[src/rtl/pc_stack_unit.sv]
// Program counter and return-address stack for the 4-bit CPU family.
// Advances once per instruction cycle, when the sequencer asserts step.
// The stack depth, the address width and the overflow/underflow policy are parameters.
//
// Ports:
//   cp2       in   clock; all state updates on the rising edge
//   reset     in   synchronous, active-high reset
//   step      in   instruction-cycle strobe; op and target are used only when it is high
//   op        in   0 HOLD, 1 INC, 2 JUMP, 3 JPAGE, 4 CALL, 5 RET, 6 SKIP, 7 INC
//   target    in   jump/call address; JPAGE uses only the low PAGE_W bits
//   clr_err   in   clears ovf/unf, independent of step
//   pc        out  current program counter
//   stack_top out  entry 0 (next return address); 0 when the stack is empty
//   level     out  number of occupied entries, 0..DEPTH
//   full      out  level == DEPTH
//   empty     out  level == 0
//   ovf       out  sticky: a CALL hit a full stack
//   unf       out  sticky: a RET hit an empty stack
module pc_stack_unit #(
    parameter int unsigned ADDR_W = 12,
    parameter int unsigned PAGE_W = 8,
    parameter int unsigned DEPTH  = 3,
    parameter int unsigned WRAP   = 1
) (
    input  logic                         cp2,
    input  logic                         reset,
    input  logic                         step,
    input  logic [2:0]                   op,
    input  logic [ADDR_W-1:0]            target,
    input  logic                         clr_err,
    output logic [ADDR_W-1:0]            pc,
    output logic [ADDR_W-1:0]            stack_top,
    output logic [$clog2(DEPTH+1)-1:0]   level,
    output logic                         full,
    output logic                         empty,
    output logic                         ovf,
    output logic                         unf
);

    localparam int unsigned LVL_W   = $clog2(DEPTH + 1);
    localparam bit          WRAP_EN = (WRAP != 0);

    localparam logic [2:0] OP_HOLD  = 3'd0;
    localparam logic [2:0] OP_INC   = 3'd1;
    localparam logic [2:0] OP_JUMP  = 3'd2;
    localparam logic [2:0] OP_JPAGE = 3'd3;
    localparam logic [2:0] OP_CALL  = 3'd4;
    localparam logic [2:0] OP_RET   = 3'd5;
    localparam logic [2:0] OP_SKIP  = 3'd6;
    localparam logic [2:0] OP_INC2  = 3'd7;

    logic [ADDR_W-1:0] stk_q   [DEPTH];
    logic [ADDR_W-1:0] stk_nxt [DEPTH];
    logic [ADDR_W-1:0] pc_nxt;
    logic [ADDR_W-1:0] pc_inc;
    logic [LVL_W-1:0]  level_nxt;
    logic              ovf_nxt;
    logic              unf_nxt;

    assign pc_inc    = pc + ADDR_W'(1);
    // Unoccupied entries are always 0, so entry 0 already reads 0 when the stack is empty.
    assign stack_top = stk_q[0];

    // Next-state decode for one instruction cycle.
    always_comb begin
        pc_nxt    = pc;
        stk_nxt   = stk_q;
        level_nxt = level;
        ovf_nxt   = ovf;
        unf_nxt   = unf;

        // Clear first so that a flag set on the same edge overrides the clear.
        if (clr_err) begin
            ovf_nxt = 1'b0;
            unf_nxt = 1'b0;
        end

        if (step) begin
            case (op)
                OP_HOLD:  pc_nxt = pc;
                OP_INC,
                OP_INC2:  pc_nxt = pc_inc;
                OP_SKIP:  pc_nxt = pc + ADDR_W'(2);
                OP_JUMP:  pc_nxt = target;
                OP_JPAGE: pc_nxt = {pc[ADDR_W-1:PAGE_W], target[PAGE_W-1:0]};
                OP_CALL: begin
                    if (!full || WRAP_EN) begin
                        // Push: the deepest entry falls off when the stack is already full.
                        for (int i = DEPTH - 1; i > 0; i--) begin
                            stk_nxt[i] = stk_q[i-1];
                        end
                        stk_nxt[0] = pc_inc;
                        pc_nxt     = target;
                        if (!full) begin
                            level_nxt = level + LVL_W'(1);
                        end
                    end else begin
                        pc_nxt = pc_inc;
                    end
                    if (full) begin
                        ovf_nxt = 1'b1;
                    end
                end
                OP_RET: begin
                    if (!empty || WRAP_EN) begin
                        // Pop: on an empty stack entry 0 is 0, so the PC goes to 0.
                        pc_nxt = stk_q[0];
                        for (int i = 0; i < DEPTH - 1; i++) begin
                            stk_nxt[i] = stk_q[i+1];
                        end
                        stk_nxt[DEPTH-1] = '0;
                        if (!empty) begin
                            level_nxt = level - LVL_W'(1);
                        end
                    end else begin
                        pc_nxt = pc_inc;
                    end
                    if (empty) begin
                        unf_nxt = 1'b1;
                    end
                end
                default:  pc_nxt = pc;
            endcase
        end
    end

    // State registers; full/empty are registered from the next level.
    always_ff @(posedge cp2) begin
        if (reset) begin
            pc    <= '0;
            stk_q <= '{default: '0};
            level <= '0;
            full  <= 1'b0;
            empty <= 1'b1;
            ovf   <= 1'b0;
            unf   <= 1'b0;
        end else begin
            pc    <= pc_nxt;
            stk_q <= stk_nxt;
            level <= level_nxt;
            full  <= (level_nxt == LVL_W'(DEPTH));
            empty <= (level_nxt == '0);
            ovf   <= ovf_nxt;
            unf   <= unf_nxt;
        end
    end

endmodule

[config.mk]
export PLATFORM = asap7
export DESIGN_NAME = pc_stack_unit
export DESIGN_NICKNAME = d
export VERILOG_FILES = /design/src/rtl/pc_stack_unit.sv
export SDC_FILE = /design/constraint.sdc
export NUM_CORES = 1
export LEC_CHECK = 0
export BUFFER_PORTS_ARGS = -buffer_cell BUFx3_ASAP7_75t_R
export CAP_MARGIN = 20
export CELL_PAD_IN_SITES_DETAIL_PLACEMENT = 0
export CELL_PAD_IN_SITES_GLOBAL_PLACEMENT = 1
export CORE_MARGIN = 0.75
export CORE_UTILIZATION = 40
export CORNER = BC
export CTS_BUF_LIST = BUFx2_ASAP7_75t_R BUFx4_ASAP7_75t_R BUFx8_ASAP7_75t_R
export DETAILED_ROUTE_END_ITERATION = 10
export PLACE_DENSITY_LB_ADDON = 0.1
export SYNTH_ARGS = -nofsm -noshare
export SYNTH_HDL_FRONTEND = slang
export SYNTH_SLANG_ARGS = --single-unit
[constraint.sdc]
# times in ps, capacitances in fF
create_clock -name cp2 -period 210 [get_ports cp2]
set_input_delay 10.5 -clock cp2 [delete_from_list [all_inputs] [get_ports cp2]]
set_output_delay 10.5 -clock cp2 [all_outputs]
set_load 0.5 [all_outputs]
Word-level counts from Yosys, hierarchy flattened --
Index checks and enable logic that the tools add are counted.
Storage, ports and cells: register bits 54, output and inout bits 30, word-level logic and storage cells 46
Cells by class: add/sub/neg operators 4, equal/unequal tests 8, multiplexer cells 14, bitwise gates (word level) 2, reductions and logical operators 8
Operators by type and width (count):
- $pmux W36 S2 | 1
- $pmux W12 S5 | 1
- $add A12 B1 Y12 const B | 1
- $add A12 B2 Y12 const B | 1
- $eq A3 B3 Y1 const B | 4
- $mux W1 | 8
- $eq A3 B2 Y1 const B | 2
- $mux W2 | 3
- $pmux W2 S2 | 1
- $reduce_and A2 Y1 | 2
- $reduce_or A2 Y1 | 2
- $eq A3 B1 Y1 const B | 1
- $logic_not A3 Y1 | 1
- $reduce_and A3 Y1 | 1
- $add A2 B1 Y2 const B | 1
- $eq A2 B2 Y1 const B | 1
- $logic_not A2 Y1 | 1
- $not A1 Y1 | 2
- $reduce_bool A2 Y1 | 1
- $sub A2 B1 Y2 const B | 1

Logic depth before layout (Yosys ltp) --
Gate-level depths: netlist (run 1).
depth in word-level cells 5, mapped depth 8, depth with buffers taken out 6

Least setup slack after synthesis (run 1) --
No wires, ideal clock.
path type flip-flop to flip-flop, start register pc[4], end register stk_q, in the netlist stack_top[9], arrival 210.2 ps, required time 203.0 ps, slack -7.2 ps, stages on the path, launching flop included 9, cells stage by stage DFFHQNx1 -> BUFx6f -> OR5x1 -> BUFx3 -> OR4x2 -> OR2x6 -> XNOR2x1 -> OA211x2 -> OA21x2
On the way: word-level cells in the longest chain between the ends 2
RTL lines:
- start: declaration | line 31 | output logic [ADDR_W-1:0] pc,
- start signal: assignment | line 138 | pc <= pc_nxt;
- $add A12 B1 Y12 | line 60 | assign pc_inc = pc + ADDR_W'(1);
- $pmux W36 S2 | line 79 | case (op)
- end signal: assignment | line 139 | stk_q <= stk_nxt;
- end: declaration | line 52 | logic [ADDR_W-1:0] stk_q [DEPTH];
No other way between the ends. A chain may end at the register's enable or synchronous reset.

Worst setup path in the final report (run 1) --
start register pc[3], end register stk_q, in the netlist stack_top[11]
The elaborated chain is that of the path after synthesis.

==> flow_summary.json, run 1 <==
{
  "grtUsageTotal_pct": 9.31,
  "synth-xor-area-share_pct": 4.07,
  "worstPathRequired_ps": 245,
  "start_util_pct": 40.8,
  "grt_max_degree": 32,
  "cap_violations": 0,
  "num-fill-cells": 673,
  "synthFlopType": "DFFHQNx1",
  "htreeDepth": 2,
  "core_area_um2": 118,
  "grt_overflow": 0,
  "rr_startpoint": "pc[3]$_SDFFE_PP0P_",
  "syn_inst": 388,
  "grt_first_pass_wirelength_um": 1770,
  "finClkSkew_ps": 2.86,
  "wl_per_cell_um": 2.24,
  "yosys.area.top_type": "DFFHQNx1",
  "clkTransAtPathRegs_ps": 23,
  "cellPowerDensity_nw_per_um2": 15300,
  "finish.utilization_pct": 47.0,
  "slew_viol_final": 0,
  "finalHoldViolCount": 0,
  "crit_end": "stack_top[11]$_SDFFE_PP0P_",
  "place_congestion": 0.555,
  "cts_buffer_depth": 2,
  "crit_path_start": "pc[3]$_SDFFE_PP0P_",
  "rows": 40,
  "synth_common_cells": "54 x DFFHQNx1, 41 x INVx1, 38 x BUFx2, 34 x AO21x1",
  "clk_latency_ps": 46,
  "max_freq_mhz": 4720,
  "fp.dieH_um": 12.5,
  "max_slew_margin_pct": 71.7,
  "async_reset_ff_share_pct": 0,
  "crit_arrival_ps": 247,
  "synth_seq_cells": 54,
  "vias_per_cell": 7.24,
  "outcome": "finished, violations left",
  "path_max_fanout": 5,
  "fin_nets": 455,
  "drcViolationCount": 0,
  "final.period_utilization_pct": 101,
  "p_leak_uw": 0.0350,
  "violations": "setup timing",
  "synth-compound-area-share_pct": 34.1,
  "avgSynthCellArea_um2": 0.124,
  "startpoint_type": "flip-flop",
  "area_growth_pct": 15.3,
  "dr.pass1.iters": 4,
  "regArea_um2": 15.7,
  "numCtsBuffers": 5,
  "yosys-top-cells-area": "DFFHQNx1 33%, AO21x1 6.2%, BUFx2 5.8%",
  "io_buffers": 48,
  "synth_area_um2": 48.1,
  "ys_seq_area_share_pct": 32.8,
  "synth_cell_types": 34,
  "pin_count": 49,
  "synth-simple-area-share_pct": 18.9,
  "syn_nets": 407,
  "dieWidth_um": 12.5,
  "rsz0062_at_grt": "true",
  "totalWireLength_um": 1160,
  "dp_hpwl_um": 828,
  "ant_nets": 0,
  "setup_viol": 2,
  "r2r_slack_ps": -2,
  "clkSinkCount": 54,
  "worstSetupPathType": "flip-flop to flip-flop",
  "die_area_um2": 155,
  "grt_pass1_vias": 3417,
  "antenna_cells": 0,
  "r2r-end": "stack_top[11]$_SDFFE_PP0P_",
  "synth_comb_area_leader": "compound AO/OA/AOI/OAI gates",
  "yosysMostFrequentCell": "DFFHQNx1",
  "layout-drive-gt1-share_pct": 39.1,
  "synthAdderAreaFrac_pct": 0,
  "cts_tree": "built",
  "reg2reg_depth": 7,
  "cp-end-kind": "flip-flop",
  "layout_min_cycle_time_ps": 212,
  "ctsRootBufferMaster": "BUFx4",
  "min_path_type": "input pin to flip-flop",
  "yosysWarnings": 1,
  "num_vias": 3741,
  "multi_input_area_um2": 27.4,
  "drt_iter0_markers": 89,
  "synth_top_area_share_pct": 32.8,
  "setup_ws_ps": -2.03,
  "peakVddDrop_mv": 7.17,
  "cts_resized": 0,
  "holdWs_ps": 2.46,
  "worst_slew_pin_slew_ps": 90.7
}
==> per-stage QoR <==
step / cells / setup slack [ps] / total power (µW) / setup TNS, ps / area, µm²
floorplan: 388 / -6.74 / 582 / -12.7 / 48.1
global placement: 500 / -3.00 / 632 / -5.58 / 53.8
detailed placement: 500 / -3.65 / 632 / -7.01 / 53.8
CTS: 516 / -2.28 / 850 / -2.81 / 55.3
global route: 517 / -7.22 / 872 / -23.2 / 55.4
finish: 517 / -2.03 / 846 / -3.00 / 55.4
==> routing by layer <==
metal / vias up / wire length (µm) / GRT usage, %
M1: 1446 / - / -
M2: 2080 / 483 / 21.8
M3: 180 / 573 / 18.6
M4: 35 / 67 / 2.10
M5: 0 / 33 / 2.85
M6: 0 / 0 / 0
M7: - / 0 / 0
==> state kept, by name (all words and copies together), names as in the netlist <==
| signal | cells |
|---|---|
| pc | 12 |
| stk_q | 24 |
| full | 1 |
| ovf | 1 |
| unf | 1 |
| level | 2 |
| empty | 1 |
| stack_top | 12 |
==> worst max-delay path, stage by stage, from the launching register on <==
cell and delay [ps]:
DFFHQNx1 40, BUFx3 16, OR4x2 32, OR3x2 30, OR3x1 30, XNOR2x1 19
AO221x1 23, AOI21x1 8
==> cell usage in the layout, fill, tap and decap left out, drive strengths merged, types with 2 or more instances in the layout <==
cell type	instances
DFFHQN	54
XOR2	2
XNOR2	10
NAND2	17
AND2	17
OR4	4
OA211	18
NOR2	16
BUF	88
OAI21	7
OR2	11
AND3	11
INV	43
AO32	7
AO221	11
NOR3	2
AOI21	18
AOI22	2
AO22	13
OR3	20
OA21	18
AOI221	3
OAI22	7
AO21	34
==> power by group <==
group          switching (µW)  internal, µW  total [µW]
Clock                     140          87.1         227
Sequential               14.4           405         419
Combinational            98.9           100         199
Total                     253           592         846
==> timing repair <==
action | CTS | global route
gates cloned | 0 | 0
endpoints found under the setup margin | 2 | 6
hold buffers | 6 | 1
endpoints found under the hold margin | 5 | 1
setup buffers | 2 | 0
pin swaps | 2 | 4
==> cells by family after synthesis <==
logic type             after synthesis
XOR/XNOR                            12
flip-flops                          54
AND/OR/NAND/NOR                     99
buffers and inverters               82
AO/OA/AOI/OAI                      141
==> cell type report <==
| cell class | instances | area share, % |
|---|---|---|
| Clock buffer | 6 | 1.24 |
| Multi-Input combinational cell | 252 | 49.5 |
| Inverter | 41 | 3.24 |
| Clock inverter | 2 | 0.369 |
| Sequential cell | 54 | 28.4 |
| Timing Repair Buffer | 82 | 13.0 |
| Tap cell | 80 | 4.21 |
==> how the worst min path moves through the flow <==
stage               from                     end  slack, ps  depth (start not counted)
2_1_floorplan      reset  stk_q[15]$_SDFFE_PP0P_         15                          2
3_3_place_gp   target[3]      pc[3]$_SDFFE_PP0P_         37                          3
3_5_place_dp   target[3]      pc[3]$_SDFFE_PP0P_         36                          3
4_1_cts        target[5]      pc[5]$_SDFFE_PP0P_        0.1                          3
5_1_grt          clr_err          ovf$_SDFF_PP0_        0.6                          5
6_report         clr_err          ovf$_SDFF_PP0_          2                          5
(Power assumes the default switching activity.)
==> run 2: changes to the inputs <==
==> constraint.sdc (replaced) <==
# times in ps, capacitances in fF
create_clock -name cp2 -period 210 [get_ports cp2]
set_input_delay 42 -clock cp2 [delete_from_list [all_inputs] [get_ports cp2]]
set_output_delay 42 -clock cp2 [all_outputs]
set_load 0.5 [all_outputs]
==> run 2 against run 1 <==
The flow now finishes without violations. Global-route usage rose by 0.065 points. Hold slack better by 14 ps. Maximum frequency increased by 1.2%. Routed wire length increased by 1.4%. Sequential power hardly changed. Clock skew up 0.17 ps. Largest cell class unchanged.
==> flow_summary.json, run 2 (same netlist as run 1, synthesis figures left out) <==
{
  "dr.pass1.iters": 3,
  "io_buffers": 48,
  "slew_viol_final": 0,
  "cts_tree": "built",
  "layout_min_cycle_time_ps": 210,
  "startpoint_type": "flip-flop",
  "worst_slew_pin_slew_ps": 84.2,
  "die_area_um2": 155,
  "clkTransAtPathRegs_ps": 24,
  "reg2reg_depth": 6,
  "setup_viol": 0,
  "grt_overflow": 0,
  "r2r_slack_ps": 0.5,
  "p_total_uw": 856,
  "rsz0062_at_grt": "true",
  "drt_iter0_markers": 80,
  "vias_per_cell": 7.38,
  "fp.dieH_um": 12.5,
  "grtUsagem2_pct": 21.5,
  "num_vias": 3887,
  "hold_buffers": 0,
  "final.period_utilization_pct": 99.8,
  "m3_usage_pct": 19.4,
  "p_leak_uw": 0.0362,
  "min_path_type": "input pin to flip-flop",
  "hold_path_depth": 3,
  "path_max_fanout": 5,
  "max_slew_margin_pct": 73.7,
  "grt_max_degree": 32,
  "cp-end-kind": "flip-flop",
  "hold_path_end": "pc[3]$_SDFFE_PP0P_",
  "crit_arrival_ps": 244,
  "ctsRootBufferMaster": "BUFx4",
  "antenna_cells": 0,
  "fin_nets": 465,
  "finish.utilization_pct": 48.0,
  "grt_pass1_vias": 3549,
  "peakVddDrop_mv": 8.22,
  "largest_register_ffs": 24,
  "worstSetupPathType": "flip-flop to flip-flop",
  "finalHoldViolCount": 0,
  "max_freq_mhz": 4770,
  "clk_latency_ps": 47,
  "grtUsageTotal_pct": 9.37,
  "wl_per_cell_um": 2.22,
  "worstPathRequired_ps": 245,
  "rr_startpoint": "pc[4]$_SDFFE_PP0P_",
  "grt_first_pass_wirelength_um": 1790,
  "instances_no_fill": 527,
  "numCtsBuffers": 5,
  "clkSinkCount": 54,
  "place_congestion": 0.556,
  "m4_usage_pct": 2.67,
  "pin_count": 49,
  "cellPowerDensity_nw_per_um2": 15100,
  "cts_buffer_depth": 2,
  "htreeDepth": 2,
  "final_common_cell": "BUFx3",
  "cap_violations": 0,
  "ant_nets": 0,
  "rows": 40,
  "layout-drive-gt1-share_pct": 40.7,
  "outcome": "complete, no violations",
  "core_area_um2": 118,
  "min_from": "target[3]",
  "r2r-end": "pc[8]$_SDFFE_PP0P_",
  "totalWireLength_um": 1170,
  "regMostFlops": "stk_q",
  "finClkSkew_ps": 3.03,
  "dp_hpwl_um": 862,
  "drcViolationCount": 0,
  "area_growth_pct": 17.7,
  "dp_cells": 515,
  "start_util_pct": 40.8,
  "dieWidth_um": 12.5,
  "grt-busiest-layer": "M2",
  "layout_common_cells": "90 x BUFx3, 53 x DFFHQNx1, 41 x INVx1, 34 x AO21x1"
}
run 2: cell types whose count changed in the layout (fill, tap and decap cells not counted):
cell / delta
DFFHQNx1: -1
INVx4: -1
BUFx3: +17
CKINVDCx5p33: +1
INVx6: -1
INVx3: +1
BUFx2: -7
DFFHQNx2: +1
run 2: area by class of cell:
class,count,area [µm²]
fillers,684,61.2
multi-input cells,252,27.4
flip-flops and latches,54,15.8
repair buffers,92,8.16
well taps,80,2.33
inverters,41,1.79
clock buffers,6,0.685
clock inverters,2,0.394
run 2: through the flow:
step | cell area (µm²) | hold slack (ps) | setup TNS, ps | worst slack, ps
floorplan | 48.1 | 45.5 | -12.7 | -6.74
global placement | 55.1 | 46.5 | -0.835 | -0.835
detailed placement | 55.1 | 46.7 | -2.68 | -2.49
CTS | 56.5 | 16.0 | 0 | 0.0168
global route | 56.6 | 16.6 | -21.1 | -4.91
finish | 56.6 | 16.5 | 0 | 0.469
run 2: worst max-delay path: stages, from the launching register on:
cell and delay, ps:
DFFHQNx1 44, OR5x1 48, BUFx3 21, OR3x4 33, AO21x1 17, AO32x1 24, NOR3x1 10
run 2: routing by layer:
layer	up-vias	routed length, µm
M3	194	573
M7	-	0
M6	0	0
M4	38	77
M1	1465	-
M5	0	28
M2	2190	492
run 2: how the worst max path moves through the flow:
stage                       start                    endpoint  slack, ps
2_1_floorplan  pc[4]$_SDFFE_PP0P_   stack_top[9]$_SDFFE_PP0P_         -7
3_3_place_gp   pc[1]$_SDFFE_PP0P_  stack_top[11]$_SDFFE_PP0P_       -0.8
3_5_place_dp   pc[1]$_SDFFE_PP0P_  stack_top[11]$_SDFFE_PP0P_         -2
4_1_cts        pc[1]$_SDFFE_PP0P_  stack_top[11]$_SDFFE_PP0P_       0.02
5_1_grt        pc[1]$_SDFFE_PP0P_  stack_top[11]$_SDFFE_PP0P_         -5
6_report       pc[4]$_SDFFE_PP0P_          pc[8]$_SDFFE_PP0P_        0.5
run 2: power by group:
part / internal [µW] / switching [µW]
sequential: 405 / 15.0
combinational: 105 / 99.5
clock: 86.8 / 144
run 2: what timing repair did:
action	in CTS	in global routing
gates resized for setup	0	1
setup endpoints to repair	1	7
setup buffers	3	1
pin swaps	3	4
